$ cat config.mk
export PLATFORM = asap7
export DESIGN_NAME = arm_instr_loader
export DESIGN_NICKNAME = d
export VERILOG_FILES = /design/src/rtl/arm_pkg.sv /design/src/rtl/arm_instr_encode.sv /design/src/rtl/arm_instr_loader.sv
export SDC_FILE = /design/constraint.sdc
export NUM_CORES = 1
export LEC_CHECK = 0
export ABC_AREA = 1
export BUFFER_PORTS_ARGS = -buffer_cell BUFx2_ASAP7_75t_R
export CAP_MARGIN = 15
export CORE_ASPECT_RATIO = 0.9
export CORE_MARGIN = 1
export CORE_UTILIZATION = 48
export CORNER = WC
export CTS_CLUSTER_SIZE = 12
export DETAILED_ROUTE_END_ITERATION = 8
export GPL_TIMING_DRIVEN = 0
export PLACE_DENSITY = 0.75
export SLEW_MARGIN = 0
export SYNTH_ARGS = -nofsm -noshare
export SYNTH_HDL_FRONTEND = slang
export SYNTH_SLANG_ARGS = --single-unit
$ cat constraint.sdc
# times in ps, capacitances in fF
create_clock -name clk -period 310 [get_ports clk]
set_clock_uncertainty 10 [all_clocks]
set_input_delay 62 -clock clk [delete_from_list [all_inputs] [get_ports clk]]
set_output_delay 62 -clock clk [all_outputs]
set_load 0.5 [all_outputs]
$ cat src/rtl/arm_pkg.sv
// Shared encodings for the single-cycle ARM core: opcodes, funct/class/shift fields,
// loader FSM states and a word-packing helper.
package arm_pkg;

  typedef enum logic [3:0] {
    OP_ADD = 4'd0,
    OP_SUB = 4'd1,
    OP_AND = 4'd2,
    OP_ORR = 4'd3,
    OP_CMP = 4'd4,
    OP_LSL = 4'd5,
    OP_LSR = 4'd6,
    OP_STR = 4'd7,
    OP_LDR = 4'd8
  } opcode_e;

  localparam logic [5:0] FN_ADD   = 6'b001000;
  localparam logic [5:0] FN_SUB   = 6'b000100;
  localparam logic [5:0] FN_AND   = 6'b000000;
  localparam logic [5:0] FN_ORR   = 6'b011000;
  localparam logic [5:0] FN_CMP   = 6'b010101;
  localparam logic [5:0] FN_SHIFT = 6'b011010;
  localparam logic [5:0] FN_STR   = 6'b011000;
  localparam logic [5:0] FN_LDR   = 6'b011001;

  localparam logic [1:0] CLS_DP  = 2'b00;
  localparam logic [1:0] CLS_MEM = 2'b01;
  localparam logic [1:0] SH_LSL  = 2'b00;
  localparam logic [1:0] SH_LSR  = 2'b01;

  localparam logic [3:0] COND_AL = 4'b1110;

  typedef enum logic [1:0] {
    ST_LOAD,
    ST_WRITE,
    ST_RUN
  } state_e;

  // Layout: [31:28] cond, [27:26] class, [25:20] funct, [19:16] Rn, [15:12] Rd, [11:0] low
  function automatic logic [31:0] pack_word(input logic [3:0]  cond,
                                            input logic [1:0]  cls,
                                            input logic [5:0]  fn,
                                            input logic [3:0]  rn,
                                            input logic [3:0]  rd,
                                            input logic [11:0] low);
    return {cond, cls, fn, rn, rd, low};
  endfunction

endpackage

$ cat src/rtl/arm_instr_encode.sv
// Combinational encoder: mnemonic-level request to the 32-bit word the core decodes.
module arm_instr_encode
  import arm_pkg::*;
#(
  parameter logic [3:0] COND = COND_AL
) (
  input  logic [3:0]  op_i,
  input  logic [3:0]  rd_i,
  input  logic [3:0]  rn_i,
  input  logic [3:0]  rm_i,
  input  logic [11:0] imm_i,
  output logic [31:0] word_o,
  output logic        illegal_o
);

  always_comb begin
    word_o    = '0;
    illegal_o = 1'b0;
    case (op_i)
      OP_ADD: word_o = pack_word(COND, CLS_DP, FN_ADD, rn_i, rd_i, {8'h00, rm_i});
      OP_SUB: word_o = pack_word(COND, CLS_DP, FN_SUB, rn_i, rd_i, {8'h00, rm_i});
      OP_AND: word_o = pack_word(COND, CLS_DP, FN_AND, rn_i, rd_i, {8'h00, rm_i});
      OP_ORR: word_o = pack_word(COND, CLS_DP, FN_ORR, rn_i, rd_i, {8'h00, rm_i});
      OP_CMP: word_o = pack_word(COND, CLS_DP, FN_CMP, rn_i, 4'h0, {8'h00, rm_i});
      // Shifts: Rn forced to 0, amount in [11:7], shift type in [6:5]
      OP_LSL: word_o = pack_word(COND, CLS_DP, FN_SHIFT, 4'h0, rd_i,
                                 {imm_i[4:0], SH_LSL, 1'b0, rm_i});
      OP_LSR: word_o = pack_word(COND, CLS_DP, FN_SHIFT, 4'h0, rd_i,
                                 {imm_i[4:0], SH_LSR, 1'b0, rm_i});
      OP_STR: word_o = pack_word(COND, CLS_MEM, FN_STR, rn_i, rd_i, imm_i);
      OP_LDR: word_o = pack_word(COND, CLS_MEM, FN_LDR, rn_i, rd_i, imm_i);
      default: illegal_o = 1'b1;
    endcase
  end

endmodule

$ cat src/rtl/arm_instr_loader.sv
// Loads encoded instructions into instruction memory one word per two cycles,
// holding the core in reset until the last word (or memory end) is written.
module arm_instr_loader
  import arm_pkg::*;
#(
  parameter int unsigned ADDR_W = 6,
  parameter logic [3:0]  COND   = COND_AL
) (
  input  logic              clk,
  input  logic              rst,
  input  logic              in_valid,
  output logic              in_ready,
  input  logic [3:0]        in_op,
  input  logic [3:0]        in_rd,
  input  logic [3:0]        in_rn,
  input  logic [3:0]        in_rm,
  input  logic [11:0]       in_imm,
  input  logic              in_last,
  output logic              imem_we,
  output logic [ADDR_W-1:0] imem_addr,
  output logic [31:0]       imem_wdata,
  output logic              cpu_rst,
  output logic              done,
  output logic              err,
  output logic              overflow,
  output logic [ADDR_W:0]   count
);

  localparam logic [ADDR_W-1:0] ADDR_MAX = '1;

  state_e            state_q, state_d;
  logic              ready_q, ready_d;
  logic              we_q, we_d;
  logic [ADDR_W-1:0] addr_q, addr_d;
  logic [31:0]       wdata_q, wdata_d;
  logic              last_q, last_d;
  logic              cpu_rst_q, cpu_rst_d;
  logic              done_q, done_d;
  logic              err_q, err_d;
  logic              ovf_q, ovf_d;
  logic [ADDR_W:0]   count_q, count_d;

  logic [31:0]       enc_word;
  logic              enc_illegal;

  arm_instr_encode #(.COND(COND)) u_encode (
    .op_i      (in_op),
    .rd_i      (in_rd),
    .rn_i      (in_rn),
    .rm_i      (in_rm),
    .imm_i     (in_imm),
    .word_o    (enc_word),
    .illegal_o (enc_illegal)
  );

  always_comb begin
    state_d = state_q;
    addr_d  = addr_q;
    wdata_d = wdata_q;
    last_d  = last_q;
    err_d   = err_q;
    ovf_d   = ovf_q;
    count_d = count_q;
    case (state_q)
      ST_LOAD: begin
        if (in_valid) begin
          if (enc_illegal) begin
            err_d = 1'b1;
          end else begin
            wdata_d = enc_word;
            last_d  = in_last;
            state_d = ST_WRITE;
          end
        end
      end
      ST_WRITE: begin
        count_d = count_q + (ADDR_W+1)'(1);
        // Address holds at the top word so it never rolls back to 0 without rst
        if (addr_q != ADDR_MAX) addr_d = addr_q + ADDR_W'(1);
        if (last_q) begin
          state_d = ST_RUN;
        end else if (addr_q == ADDR_MAX) begin
          ovf_d   = 1'b1;
          state_d = ST_RUN;
        end else begin
          state_d = ST_LOAD;
        end
      end
      ST_RUN:  state_d = ST_RUN;
      default: state_d = ST_LOAD;
    endcase
    // Outputs decoded from the next state so they leave the block straight from flops
    ready_d   = (state_d == ST_LOAD);
    we_d      = (state_d == ST_WRITE);
    done_d    = (state_d == ST_RUN);
    cpu_rst_d = (state_d != ST_RUN);
  end

  always_ff @(posedge clk) begin
    if (rst) begin
      state_q   <= ST_LOAD;
      ready_q   <= 1'b1;
      we_q      <= 1'b0;
      addr_q    <= '0;
      wdata_q   <= '0;
      last_q    <= 1'b0;
      cpu_rst_q <= 1'b1;
      done_q    <= 1'b0;
      err_q     <= 1'b0;
      ovf_q     <= 1'b0;
      count_q   <= '0;
    end else begin
      state_q   <= state_d;
      ready_q   <= ready_d;
      we_q      <= we_d;
      addr_q    <= addr_d;
      wdata_q   <= wdata_d;
      last_q    <= last_d;
      cpu_rst_q <= cpu_rst_d;
      done_q    <= done_d;
      err_q     <= err_d;
      ovf_q     <= ovf_d;
      count_q   <= count_d;
    end
  end

  assign in_ready   = ready_q;
  assign imem_we    = we_q;
  assign imem_addr  = addr_q;
  assign imem_wdata = wdata_q;
  assign cpu_rst    = cpu_rst_q;
  assign done       = done_q;
  assign err        = err_q;
  assign overflow   = ovf_q;
  assign count      = count_q;

endmodule

* Word-level counts from Yosys, hierarchy flattened
Cells that the tools add are included.
** Storage, ports and cells
- Bits in registers :: 54
- Output and inout port bits :: 51
- Input bits :: 32
- Logic and storage cells :: 44
** Operators by class
- Equality and inequality tests :: 15
- Reductions and logical operators :: 8
- Muxes and demuxes :: 6
- $add $sub $neg :: 2
- Bitwise logic cells :: 2
** Operators by type and width (count)
- one-hot mux 32 bit (9 select lines) :: 1
- equality test 4 x 3 -> 1 bit (second input constant) :: 4
- AND reduction 3 bit :: 3
- OR reduction 9 bit :: 1
- equality test 4 x 2 -> 1 bit (second input constant) :: 2
- 2-to-1 mux 2 bit :: 4
- adder 7 x 1 -> 7 bit (second input constant) :: 1
- adder 6 x 1 -> 6 bit (second input constant) :: 1
- equality test 6 bit (second input constant) :: 1
- != test 6 bit (second input constant) :: 1
- one-hot mux 2 bit (3 select lines) :: 1
- equality test 2 x 1 -> 1 bit (second input constant) :: 2
- equality test 2 bit (second input constant) :: 2
- equality test 4 x 1 -> 1 bit (second input constant) :: 1
- equality test 4 bit (second input constant) :: 1
- zero test 2 bit :: 2
- zero test 4 bit :: 1
- != test 2 bit (second input constant) :: 1
- NOT 1 bit :: 2
- AND reduction 2 bit :: 1

* Logic depth before layout (Yosys ltp)
Gate-level depths: netlist of run 1.
- Word-level depth :: 6
- Mapped depth :: 8

* Hierarchy
Synthesis of run 1 repeated with hierarchy kept, for this count alone.
** Second synthesis, totals
- Cell total of the unflattened synthesis :: 335
- Area, all modules :: 39.905 um^2
** By module, submodules not included
- arm_instr_loader :: seq. area each 15.163 um^2, area each 32.353 um^2, times used 1, cells each 253
- arm_instr_encode :: seq. area each 0.000 um^2, area each 7.552 um^2, times used 1, cells each 82

* Worst setup path after synthesis of run 1
Ideal clock, no wire load.
- Kind :: reg-to-reg
- Start point :: register state_q[1]
- End point :: register wdata_q[6] (netlist: imem_wdata[6])
- Library setup time :: 29.9 ps
- Data arrival time :: 315.2 ps
- Clock period less this slack :: 355.1 ps
- Slack :: -45.1 ps
- Path buffers :: 0
- Stages on the path, launching flop included :: 7
- Required time :: 270.1 ps
- Path through :: DFFHQNx1 > INVx2 > OR3x1 > NOR2x2 > INVx2 > OR3x1 > AOI21x1
** Between the ends
- Longest elaborated chain between the ends :: 2
** RTL lines
- start: declaration :: RTL line arm_instr_loader.sv:31 : state_e state_q, state_d;
- start signal: assignment :: RTL line arm_instr_loader.sv:113 : state_q <= state_d;
- zero test 2 bit :: RTL line arm_instr_loader.sv:64 : case (state_q)
- AND reduction 3 bit (no line)
- end signal: assignment :: RTL line arm_instr_loader.sv:117 : wdata_q <= wdata_d;
- end: declaration :: RTL line arm_instr_loader.sv:35 : logic [31:0] wdata_q, wdata_d;
No other way between the ends.
A chain may end at the register's enable or synchronous reset.

* Final worst setup path of run 1
- Start point :: register state_q[0]
- End point :: register wdata_q[6] (netlist: imem_wdata[6])
The elaborated chain is that of the path after synthesis.

==> results of run 1 <==
[report_power, final]
part | internal (mW) | leakage (nW) | total, mW | switching (mW)
clock network | 0.0282 | 10.8 | 0.0715 | 0.0434
logic | 0.0303 | 639 | 0.0603 | 0.0294
registers | 0.147 | 123 | 0.149 | 0.00213
[state kept, by name, indices dropped and copies added (netlist names), 2 cells and up]
register	flops
imem_addr	6
imem_wdata	27
state_q	2
count	7
[cell type report]
cell class                 instances  area, um2  area share, %
buffer                            17       1.62           3.15
sequential                        47       13.7           26.6
tap                               60       1.75           3.40
timing repair buffer             152       11.8           23.0
inverter                          72       3.54           6.89
tie                                3      0.131          0.255
clock buffer                       7      0.685           1.33
multi-input combinational        175       18.2           35.3
[path summary, 6_finish.rpt]
kind                    from  cells past startpoint  slack [ps]        endpoint
setup / recovery  state_q[0]                      6         -46   imem_wdata[6]
hold / removal      in_rd[1]                      4          11  imem_wdata[13]
setup reg to reg  state_q[0]                      6         -46   imem_wdata[6]
hold reg to reg       last_q                      1          73          last_q
[routing by layer]
| metal | wire length [um] | share of wire (%) | vias up | track usage, % |
|---|---|---|---|---|
| M1 | - | - | 1273 | - |
| M2 | 296 | 37 | 1550 | 17.6 |
| M3 | 381 | 48 | 145 | 18.0 |
| M4 | 72 | 9.0 | 51 | 3.35 |
| M5 | 46 | 5.8 | 0 | 3.41 |
| M6 | 0 | 0 | 0 | 0 |
| M7 | 0 | 0 | - | 0 |
[timing repair]
item,in CTS,in global routing
endpoints found under the setup margin,59,71
setup buffers,44,22
hold endpoints to repair,10,0
resized for setup,41,24
hold buffers,10,0
pin swaps,12,21
[worst reg2reg max path: cells and delay by family (launching register included)]
kind | cells | stage delay, ps
AND/OR/NAND/NOR | 3 | 154
flip-flops | 1 | 98
buffers and inverters | 2 | 51
AO/OA/AOI/OAI | 1 | 19
[stage by stage]
step / utilization (%) / hold WS, ps / total power [mW]
after floorplan: - / 58.6 / 0.188
after global placement: 59.5 / 68.7 / 0.203
after detailed placement: 59.5 / 69.9 / 0.204
after CTS: 67.0 / 8.57 / 0.279
after global routing: 69.6 / 4.44 / 0.288
final: 69.6 / 10.7 / 0.281
[logic make-up (layout without fill, tap and decap cells)]
| group | Yosys count | in the layout |
|---|---|---|
| other cells | 1 | 3 |
| simple gates | 90 | 90 |
| xor+xnor | 5 | 5 |
| flops | 47 | 47 |
| buf+inv | 89 | 248 |
| compound gates | 80 | 80 |
[cell usage in the layout (no fill, tap or decap), drive strengths merged]
master / n
BUF: 176
INV: 72
DFFHQN: 47
NAND2: 40
OAI21: 26
AOI21: 25
OA21: 21
NOR2: 16
OR3: 14
AND3: 7
AO21: 7
AND2: 7
XOR2: 4
TIELO: 3
AND4: 2
NOR3: 2
NAND3: 2
XNOR2: 1
AOI211: 1
[Yosys cell counts, types with 4 or more instances]
library cell | count | area share, %
INVx1 | 67 | 8.1
DFFHQNx1 | 47 | 38
NAND2x1 | 38 | 9.1
OAI21x1 | 26 | 8.3
AOI21x1 | 25 | 8.0
OA21x2 | 21 | 5.9
BUFx2 | 15 | 3.0
NOR2x1 | 15 | 3.6
OR3x1 | 14 | 3.4
AND2x2 | 7 | 1.7
AND3x1 | 7 | 1.7
AO21x1 | 7 | 1.7
INVx2 | 4 | 0.64
XOR2x2 | 4 | 1.8
==> key figures, run 1 <==
Worst setup path
  • Crit-path cells: INVx2 -> OR3x1 -> NOR2x2 -> INVx4 -> OR3x1 -> AOI21x1
  • Arrival @ worst endpoint: 405 ps
  • Worst Path Required: ~360 ps
  • CP bufs+invs: 2
  • Critical path's top delay family: simple AND/OR/NAND/NOR gates
  • CP most frequent cell: OR3x1
  • CP Class: reg2reg
  • Endpoint class of the critical path: flop
  • CP Max Fanout: 6
  • Critical-path top delay cell: DFFHQNx1
  • Setup crit start kind: flop
  • Slowest stage delay, CP: a little under 100 ps

Synth
  • Primary FF master, synth: DFFHQNx1
  • Adder-cell area share of the yosys netlist: 0%
  • Largest family of logic cells by synthesized area: compound AO/OA/AOI/OAI gates
  • Distinct cell type count after synthesis: 25
  • Complex-gate fraction of the synthesized area: 24.4%
  • XOR/XNOR share of the synthesized area: under 10%
  • Sequential area share after synthesis: 37.7%
  • Post-synthesis simple-gate area fraction: 23.0%
  • Ys async rst share: 0%
  • Avg Cell Area, Syn: 0.117 um2
  • Yosys reg bits: 47
  • Mapped Cells: about 310
  • Syn Std Cell Area: 36.4 um2
  • Yosys warnings: 1

Placed design
  • IO Port Bufs: 78
  • Placer's final routability congestion estimate: 0.527
  • Cells after DPL: 452
  • Final HPWL DP: about 560 um
  • DP Area: 44.0 um2
  • Pre-CTS setup slack: -74.7 ps

Layout
  • Final cell count without fillers: ~530
  • P&R area growth vs syn: 41.4%
  • Filler cells: approximately 410
  • Share of cells above drive strength 1: 49.3%
  • Final nets: 505
  • Final Instance Area: 51.4 um2
  • Inserted Diodes: 0

STA
  • Max Slew Vio Count: 0
  • Relative slew margins: 67.9%
  • Unrepaired setup endpoints after global routing: true
  • Setup Viol. Count Final: 53
  • Least-Margin Pin Slew: 103 ps
  • Setup_tns: -1593 ps
  • Min cycle time layout: 356 ps
  • Worst setup margin: -45.8 ps
  • Final Cycle Share: 115%
  • Final hold violation count: 0
  • Fmax: 2.81 GHz

Power and ir drop
  • Pwr Density: about 5500 nW/um2
  • Peak supply drop: 0.00206 V
  • LEAKAGE: 773 nW

Floorplanning
  • Die area: 115 um2
  • Die width: approximately 11 um
  • I/O Pins: slightly above 80
  • Die Height: 10.3 um
  • Core area: approximately 74 um2
  • Initial Util: 49.2%
  • Std-Cell Rows: 30

Clocking
  • Root Buffer: BUFx2
  • Htree depth: 2
  • Maximum clock insertion buffer count: 2
  • TritonCTS clock tree: done
  • Clk sinks: 47
  • Clock Latency Late Sink: 85 ps
  • Clock transition at path regs: around 63 ps
  • Clock buffer count from CTS: 5

Routing
  • DR vias: 3019
  • Average vias per placed instance: about 5.7
  • Drt wl/cell: 1.50 um
  • 1st-iter DRT viols: 22
  • Post-Route WL: 797 um
  • Drt pass-1 iters: 2
  • Final ANT Viol Nets: 0
  • Post-route DRC: 0

Global routing
  • First-pass GRT wire length: roughly 1.3 mm
  • Vias in the first global route: 3028
  • GR Util All Layers: 8.70%
  • Pin count of the biggest net entering global routing: 14
  • GRT overflow: 0

Run
  • Max cap viols: 0

Outcome
  • Status: finished with violations
  • Failing checks: negative setup slack

Hold path
  • Hold WC Path Type: in2reg
Power figures use the tool's default switching activity.
==> run 2: changes to the inputs <==
--- a/config.mk
+++ b/config.mk
@@ -8,14 +8,14 @@
 export ABC_AREA = 1
 export BUFFER_PORTS_ARGS = -buffer_cell BUFx2_ASAP7_75t_R
 export CAP_MARGIN = 15
-export CORE_ASPECT_RATIO = 0.9
-export CORE_MARGIN = 1
+export CORE_ASPECT_RATIO = 1.4
 export CORE_UTILIZATION = 48
 export CORNER = WC
 export CTS_CLUSTER_SIZE = 12
 export DETAILED_ROUTE_END_ITERATION = 8
 export GPL_TIMING_DRIVEN = 0
 export PLACE_DENSITY = 0.75
+export SETUP_SLACK_MARGIN = 15.0
 export SLEW_MARGIN = 0
 export SYNTH_ARGS = -nofsm -noshare
 export SYNTH_HDL_FRONTEND = slang
==> run 2 against run 1 <==
  * The run still ends with negative setup slack unresolved
  * Cell count grew 7.1%
  * Sequential cell count is the same
  * First-iteration DRC count shrank 36%
  * Worst hold slack lost 1.4 ps
  * Sequential share of layout area shrank 1.5 points
  * Register-to-register slack lost 5 ps
  * Final area grew 5.8%
==> key figures, run 2 (synthesized netlist as in run 1, its figures left out) <==
Layout
  • P&R area growth vs syn: 49.7%
  • Commonest non-fill, non-tap cell in the layout: BUFx2
  • Share of cells above drive strength 1: 52.1% (+2.9 points)
  • Most frequent cells in the layout: BUFx2, BUFx3, INVx1, DFFHQNx1, NAND2x1
  • Final nets: 529 (+4.8%)
  • Area of the multi-input gates: 18.4 um2 (+1.4%)
  • Final Instance Area: 54.4 um2 (+5.8%)
  • Largest register FFs: 27 (unchanged)
  • Inserted Diodes: 0 (unchanged)
  • Core Util, Final: 74.8% (+5.2 points)
  • Filler cells: 398 (-2.2%)
  • FF+latch area: 13.7 um2 (unchanged)

Power and ir drop
  • Clock network fraction of total power: 25.1% (-0.4 points)
  • P_sw: 0.0759 mW (+1.4%)
  • Flop pwr share: 52.3% (-0.8 points)
  • Peak supply drop: 0.00205 V (-0.12%)
  • LEAKAGE: 850 nW (+10%)
  • Tot Pwr: 0.285 mW (+1.6%)
  • Sw frac: 26.6% (-0.033 points)
  • Internal: 0.209 mW (+1.6%)
  • Combinational Power Share: 22.6% (+1.1 points)
  • Pwr Density: 5240 nW/um2 (-4.0%)

Routing
  • Drt wl/cell: 1.46 um (-2.4%)
  • Drt pass-1 iters: 3 (+1)
  • 1st-iter DRT viols: 14 (-36%)
  • Average vias per placed instance: 5.47 (-3.3%)
  • Post-route DRC: 0 (unchanged)
  • Post-Route WL: 833 um (+4.5%)
  • DR vias: 3126 (+3.5%)
  • Final ANT Viol Nets: 0 (unchanged)

Outcome
  • Failing checks: negative setup slack
  • Status: finished with violations

Clocking
  • Maximum clock insertion buffer count: 2 (unchanged)
  • Clock Latency Late Sink: 84 ps (about the same)
  • TritonCTS clock tree: done
  • Clock transition at path regs: 65 ps (+2 ps)
  • Root Buffer: BUFx2
  • Clock buffer count from CTS: 5 (unchanged)
  • Htree depth: 2 (unchanged)
  • Clk sinks: 47 (unchanged)

Floorplanning
  • Die width: 9.36 um (-16%)
  • Die area: 115 um2 (+0.39%)
  • Core area: 72.8 um2 (-1.5%)
  • Die Height: 12.3 um (+20%)
  • Std-Cell Rows: 37 (+23%)
  • Initial Util: 49.9% (+0.74 points)
  • I/O Pins: 83 (unchanged)

Worst setup path
  • CP Max Fanout: 2 (-4)
  • Arrival @ worst endpoint: 290 ps (-115 ps)
  • Endpoint class of the critical path: output pin
  • Setup crit start kind: flop
  • CP Class: reg2out
  • Worst Path Required: 238 ps (-122 ps)

Global routing
  • First-pass GRT wire length: 1.33 mm (+4.2%)
  • Vias in the first global route: 3158 (+4.3%)
  • GR Util All Layers: 8.93% (+0.23 points)
  • GRT overflow: 0 (unchanged)
  • Pin count of the biggest net entering global routing: 14 (unchanged)

STA
  • Min cycle time layout: 362 ps (+6.14 ps)
  • Relative slew margins: 67.7% (-0.18 points)
  • Max Slew Vio Count: 0 (unchanged)
  • Least-Margin Pin Slew: 103 ps (+0.581 ps)
  • Worst setup margin: -51.9 ps (-6.14 ps)
  • Final hold violation count: 0 (unchanged)
  • Fmax: 2.76 GHz (-1.7%)
  • Setup Viol. Count Final: 56 (+5.7%)
  • Final Cycle Share: 117% (+2.0 points)
  • Unrepaired setup endpoints after global routing: true

Placed design
  • IO Port Bufs: 78 (unchanged)
  • Placer's final routability congestion estimate: 0.523 (-0.66%)
  • Final HPWL DP: 571 um (+1.1%)
  • DP Area: 44.4 um2 (+0.96%)

Hold path
  • Hold WC Path Type: in2reg

Run
  • Max cap viols: 0 (unchanged)
-- run 2: per-layer routing --
| layer | up-vias | global-route usage (%) | wire [um] |
|---|---|---|---|
| M1 | 1320 | - | - |
| M2 | 1603 | 16.3 | 277 |
| M3 | 148 | 20.6 | 455 |
| M4 | 55 | 2.92 | 58 |
| M5 | 0 | 3.24 | 41 |
| M6 | 0 | 0 | 0 |
| M7 | - | 0 | 0 |
-- run 2: worst max-delay path: stages, from the launching register on --
cell and delay [ps]:
DFFHQNx1 98, INVx2 17, BUFx3 32, BUFx2 30
BUFx2 28
-- run 2: cell type report --
class | instances | area share, %
multi-input cells | 175 | 33.9
repair buffers | 176 | 26.1
flip-flops and latches | 47 | 25.2
inverters | 72 | 6.48
well taps | 74 | 3.96
plain buffers | 17 | 2.97
clock buffers | 7 | 1.26
tie cells | 3 | 0.241
-- run 2: path summary, 6_finish.rpt --
path | startpoint | to | slack, ps | cells past startpoint
hold / removal | in_imm[6] | imem_wdata[6] | 9 | 4
hold reg to reg | last_q | last_q | 72 | 1
setup reg to reg | state_q[0] | imem_wdata[14] | -51 | 7
setup / recovery | state_q[0] | imem_we | -52 | 4
-- run 2: through the flow --
stage | cells | setup slack, ps | setup TNS (ps) | hold WS [ps]
after detailed placement | 466 | -74.6 | -2312 | 72.3
after CTS | 554 | -53.4 | -1565 | 3.77
after global routing | 571 | -64.5 | -2366 | 2.87
after global placement | 466 | -73.6 | -2249 | 72.0
after floorplan | 314 | -43.3 | -1196 | 58.6
final | 571 | -51.9 | -1659 | 9.33
-- run 2: timing repair --
action,4_1_cts,5_1_grt
gates cloned,1,0
hold buffers,10,0
setup buffers,70,18
endpoints found under the hold margin,10,0
gates resized for setup,78,12
setup endpoints to repair,91,95
pin swaps,20,13
-- run 2: power by group through the flow --
| stage | sequential (mW) | combinational (mW) | clock [mW] |
|---|---|---|---|
| detailed placement | 0.155 | 0.0485 | 0 |
| finish | 0.149 | 0.0646 | 0.0716 |
| global placement | 0.155 | 0.0481 | 0 |
| CTS | 0.149 | 0.0624 | 0.0724 |
| global route | 0.150 | 0.0680 | 0.0758 |
| floorplan | 0.155 | 0.0333 | 0 |
==> run 3: changes to the inputs <==
--- a/config.mk
+++ b/config.mk
@@ -5,16 +5,16 @@
 export SDC_FILE = /design/constraint.sdc
 export NUM_CORES = 1
 export LEC_CHECK = 0
-export ABC_AREA = 1
 export BUFFER_PORTS_ARGS = -buffer_cell BUFx2_ASAP7_75t_R
 export CAP_MARGIN = 15
 export CORE_ASPECT_RATIO = 1.4
-export CORE_UTILIZATION = 48
+export CORE_MARGIN = 1.5
+export CORE_UTILIZATION = 47
 export CORNER = WC
 export CTS_CLUSTER_SIZE = 12
 export DETAILED_ROUTE_END_ITERATION = 8
 export GPL_TIMING_DRIVEN = 0
-export PLACE_DENSITY = 0.75
+export PLACE_DENSITY = 0.74
 export SETUP_SLACK_MARGIN = 15.0
 export SLEW_MARGIN = 0
 export SYNTH_ARGS = -nofsm -noshare
==> run 3 against run 2 <==
  * Setup slack improved by 9.1 ps
  * Wire length is 0.84% higher
  * Sequential cell count is the same
  * Synthesized cell count fell by 12%
  * Critical path depth is 2 higher
  * Clock power shrank 12%
  * Sequential share of layout area rose by 2.3 points
  * Sequential power barely moved
  * The run still ends with negative setup slack unresolved
  * Combinational power decreased by 3%
  * Largest power group unchanged
==> key figures, run 3 <==
Synth
  • Avg Cell Area, Syn: 0.124 um2 (+6.7%)
  • Distinct cell type count after synthesis: 37 (+48%)
  • XOR/XNOR share of the synthesized area: 1.88% (-0.33 points)
  • Share of Yosys cell area claimed by the top area cell type: 40.1% (+2.4 points)
  • Primary FF master, synth: DFFHQNx1
  • Adder-cell area share of the yosys netlist: 0.384% (+0.38 points)
  • Largest family of logic cells by synthesized area: compound AO/OA/AOI/OAI gates
  • Sequential area share after synthesis: 40.1% (+2.4 points)
  • Synth area leader: DFFHQNx1
  • Top-count cell post-synth: INVx1
  • Mapped Cells: 275 (-12%)
  • Complex-gate fraction of the synthesized area: 23.5% (-0.88 points)
  • Yosys reg bits: 47 (unchanged)
  • Syn Std Cell Area: 34.2 um2 (-6.0%)
  • Yosys warnings: 1 (unchanged)
  • Synth top cells by count: INVx1, DFFHQNx1, BUFx2
  • Largest cells by area after synthesis: DFFHQNx1, AO32x1, INVx1
  • Post-synthesis simple-gate area fraction: 17.6% (-5.4 points)
  • Ys async rst share: 0% (unchanged)

Clocking
  • Clock buffer count from CTS: 5 (unchanged)
  • Htree depth: 2 (unchanged)
  • Clock Latency Late Sink: 86 ps (+2 ps)
  • TritonCTS clock tree: done
  • Clk sinks: 47 (unchanged)
  • Clock transition at path regs: 68 ps (+3 ps)
  • Root Buffer: BUFx2
  • Maximum clock insertion buffer count: 2 (unchanged)

Hold path
  • Hold WC Path Type: in2reg

Floorplanning
  • Initial Util: 49.0% (-0.95 points)
  • Core area: 69.8 um2 (-4.1%)
  • Die Height: 13.1 um (+6.4%)
  • I/O Pins: 83 (unchanged)
  • Std-Cell Rows: 36 (-2.7%)
  • Die width: 10.2 um (+9.1%)
  • Die area: 134 um2 (+16%)

Global routing
  • First-pass GRT wire length: 1.24 mm (-6.4%)
  • GRT overflow: 0 (unchanged)
  • GR Util All Layers: 7.46% (-1.5 points)
  • Vias in the first global route: 2713 (-14%)
  • Pin count of the biggest net entering global routing: 15 (+1)

STA
  • Relative slew margins: 69.8% (+2.1 points)
  • Max Slew Vio Count: 0 (unchanged)
  • Fmax: 2.83 GHz (+2.6%)
  • Final Cycle Share: 114% (-2.9 points)
  • Least-Margin Pin Slew: 96.6 ps (-6.69 ps)
  • Unrepaired setup endpoints after global routing: true
  • Final hold violation count: 0 (unchanged)
  • Setup_tns: -1252 ps (+407 ps)
  • Min cycle time layout: 353 ps (-9.12 ps)
  • Setup Viol. Count Final: 48 (-14%)
  • Worst setup margin: -42.8 ps (+9.12 ps)
  • Hold slack: 6.20 ps (-3.12 ps)

Run
  • Max cap viols: 0 (unchanged)

Placed design
  • DP Area: 42.6 um2 (-4.2%)
  • IO Port Bufs: 75 (-3.8%)
  • Final HPWL DP: 594 um (+4.1%)
  • Placer's final routability congestion estimate: 0.542 (+3.6%)
  • Pre-CTS setup slack: -66.2 ps (+8.42 ps)

Power and ir drop
  • Pwr Density: 5530 nW/um2 (+5.4%)
  • Peak supply drop: 0.00225 V (+9.3%)
  • LEAKAGE: 767 nW (-9.8%)

Layout
  • Share of cells above drive strength 1: 60.3% (+8.2 points)
  • P&R area growth vs syn: 45.7%
  • Largest register FFs: 27 (unchanged)
  • Filler cells: 367 (-7.8%)
  • Most frequent cells in the layout: BUFx2, BUFx3, DFFHQNx1, INVx1
  • Core Util, Final: 71.4% (-3.4 points)
  • Final Instance Area: 49.8 um2 (-8.5%)
  • Commonest non-fill, non-tap cell in the layout: BUFx2
  • Inserted Diodes: 0 (unchanged)
  • Final nets: 452 (-15%)

Routing
  • Drt wl/cell: 1.70 um (+17%)
  • Drt pass-1 iters: 4 (+1)
  • Final ANT Viol Nets: 0 (unchanged)
  • 1st-iter DRT viols: 70 (+56)
  • Post-Route WL: 840 um (+0.84%)
  • Post-route DRC: 0 (unchanged)
  • Average vias per placed instance: 5.99 (+9.4%)
  • DR vias: 2952 (-5.6%)

Worst setup path
  • Worst Path Required: 365 ps (+127 ps)
  • CP Class: reg2reg
  • Endpoint of the worst setup timing path: imem_wdata[10]
  • Endpoint class of the critical path: flop
  • Beginning of the critical path: state_q[0]
  • Setup crit start kind: flop
  • FF-to-FF Start: state_q[0]
  • Arrival @ worst endpoint: 408 ps (+118 ps)
  • R2R depth: 6 (-1)
  • CP Max Fanout: 7 (+5)
  • FF-to-FF setup slack: -43 ps (+8 ps)
  • Worst R2R End: imem_wdata[10]

Outcome
  • Status: finished with violations
  • Failing checks: negative setup slack
[run 3: cell types whose count changed in the layout (fill, tap and decap cells not counted), sizes merged, moves of 5 or more]
cell / previous run / this run
AOI21: 25 / 3
OR2: 0 / 5
BUF: 200 / 178
AND3: 7 / 14
NAND2: 40 / 6
OAI21: 26 / 4
OA211: 0 / 7
INV: 72 / 56
NOR2: 16 / 4
AO32: 0 / 21
[run 3: cell families (layout without fill, tap and decap cells)]
group                      count (synthesis)  after routing
DFF                                       47             47
buffers and inverters                     91            234
adders and majority gates                  1              1
and+or+nand+nor                           61             62
xor gates and xnor gates                   4              4
AOI/OAI and AO/OA                         70             70
other                                      1              3
[run 3: power breakdown]
group          internal, mW  switching (mW)  total [mW]  leakage, nW
sequential            0.148         0.00165       0.149          123
clock                0.0178          0.0455      0.0633         7.78
combinational        0.0364          0.0257      0.0627          635
total                 0.202          0.0729       0.275          767
[run 3: layout make-up]
type,instances,area (um2),share of cell area (%)
buffer,20,2.17,4.36
clock buffer,6,0.437,0.878
sequential,47,13.7,27.5
inverter,54,2.57,5.15
timing repair buffer,152,12.5,25.1
multi-input combinational,137,16.1,32.2
tie,3,0.131,0.263
clock inverter,2,0.146,0.293
tap,72,2.10,4.21
[run 3: worst min-delay path by stage]
stage,startpoint,end,slack [ps],cells past startpoint
after floorplan,overflow,overflow,66,1
after global placement,overflow,overflow,69,1
after detailed placement,overflow,overflow,70,1
after CTS,rst,imem_addr[5],7,3
after global routing,rst,overflow,0.9,3
final,rst,overflow,6,3
[run 3: what timing repair did]
| item | CTS | global route |
|---|---|---|
| pin swaps | 39 | 25 |
| hold buffers | 12 | 0 |
| gates cloned | 2 | 0 |
| endpoints found under the setup margin | 75 | 94 |
| resized for setup | 61 | 30 |
| endpoints found under the hold margin | 14 | 0 |
| setup buffers | 42 | 22 |
[run 3: layer usage]
layer / share of wire (%) / GRT usage (%) / wire [um] / vias up
M4: 9.6 / 3.14 / 81 / 43
M1: - / - / - / 1198
M6: 0 / 0 / 0 / 0
M5: 4.8 / 2.77 / 40 / 2
M3: 54 / 16.9 / 456 / 166
M2: 31 / 13.3 / 261 / 1543
M7: 0 / 0 / 0 / -
[run 3: metrics by stage]
| stage | cells | power [mW] |
|---|---|---|
| finish | 493 | 0.275 |
| global route | 493 | 0.284 |
| CTS | 472 | 0.272 |
| detailed placement | 424 | 0.204 |
| global placement | 424 | 0.203 |
| floorplan | 277 | 0.189 |
[run 3: worst max-delay path, stage by stage, from the launching register on]
cell and delay (ps):
DFFHQNx1 93, BUFx6f 38, AND3x4 53, BUFx6f 30, AND3x4 36, AO32x1 37, OA21x2 32
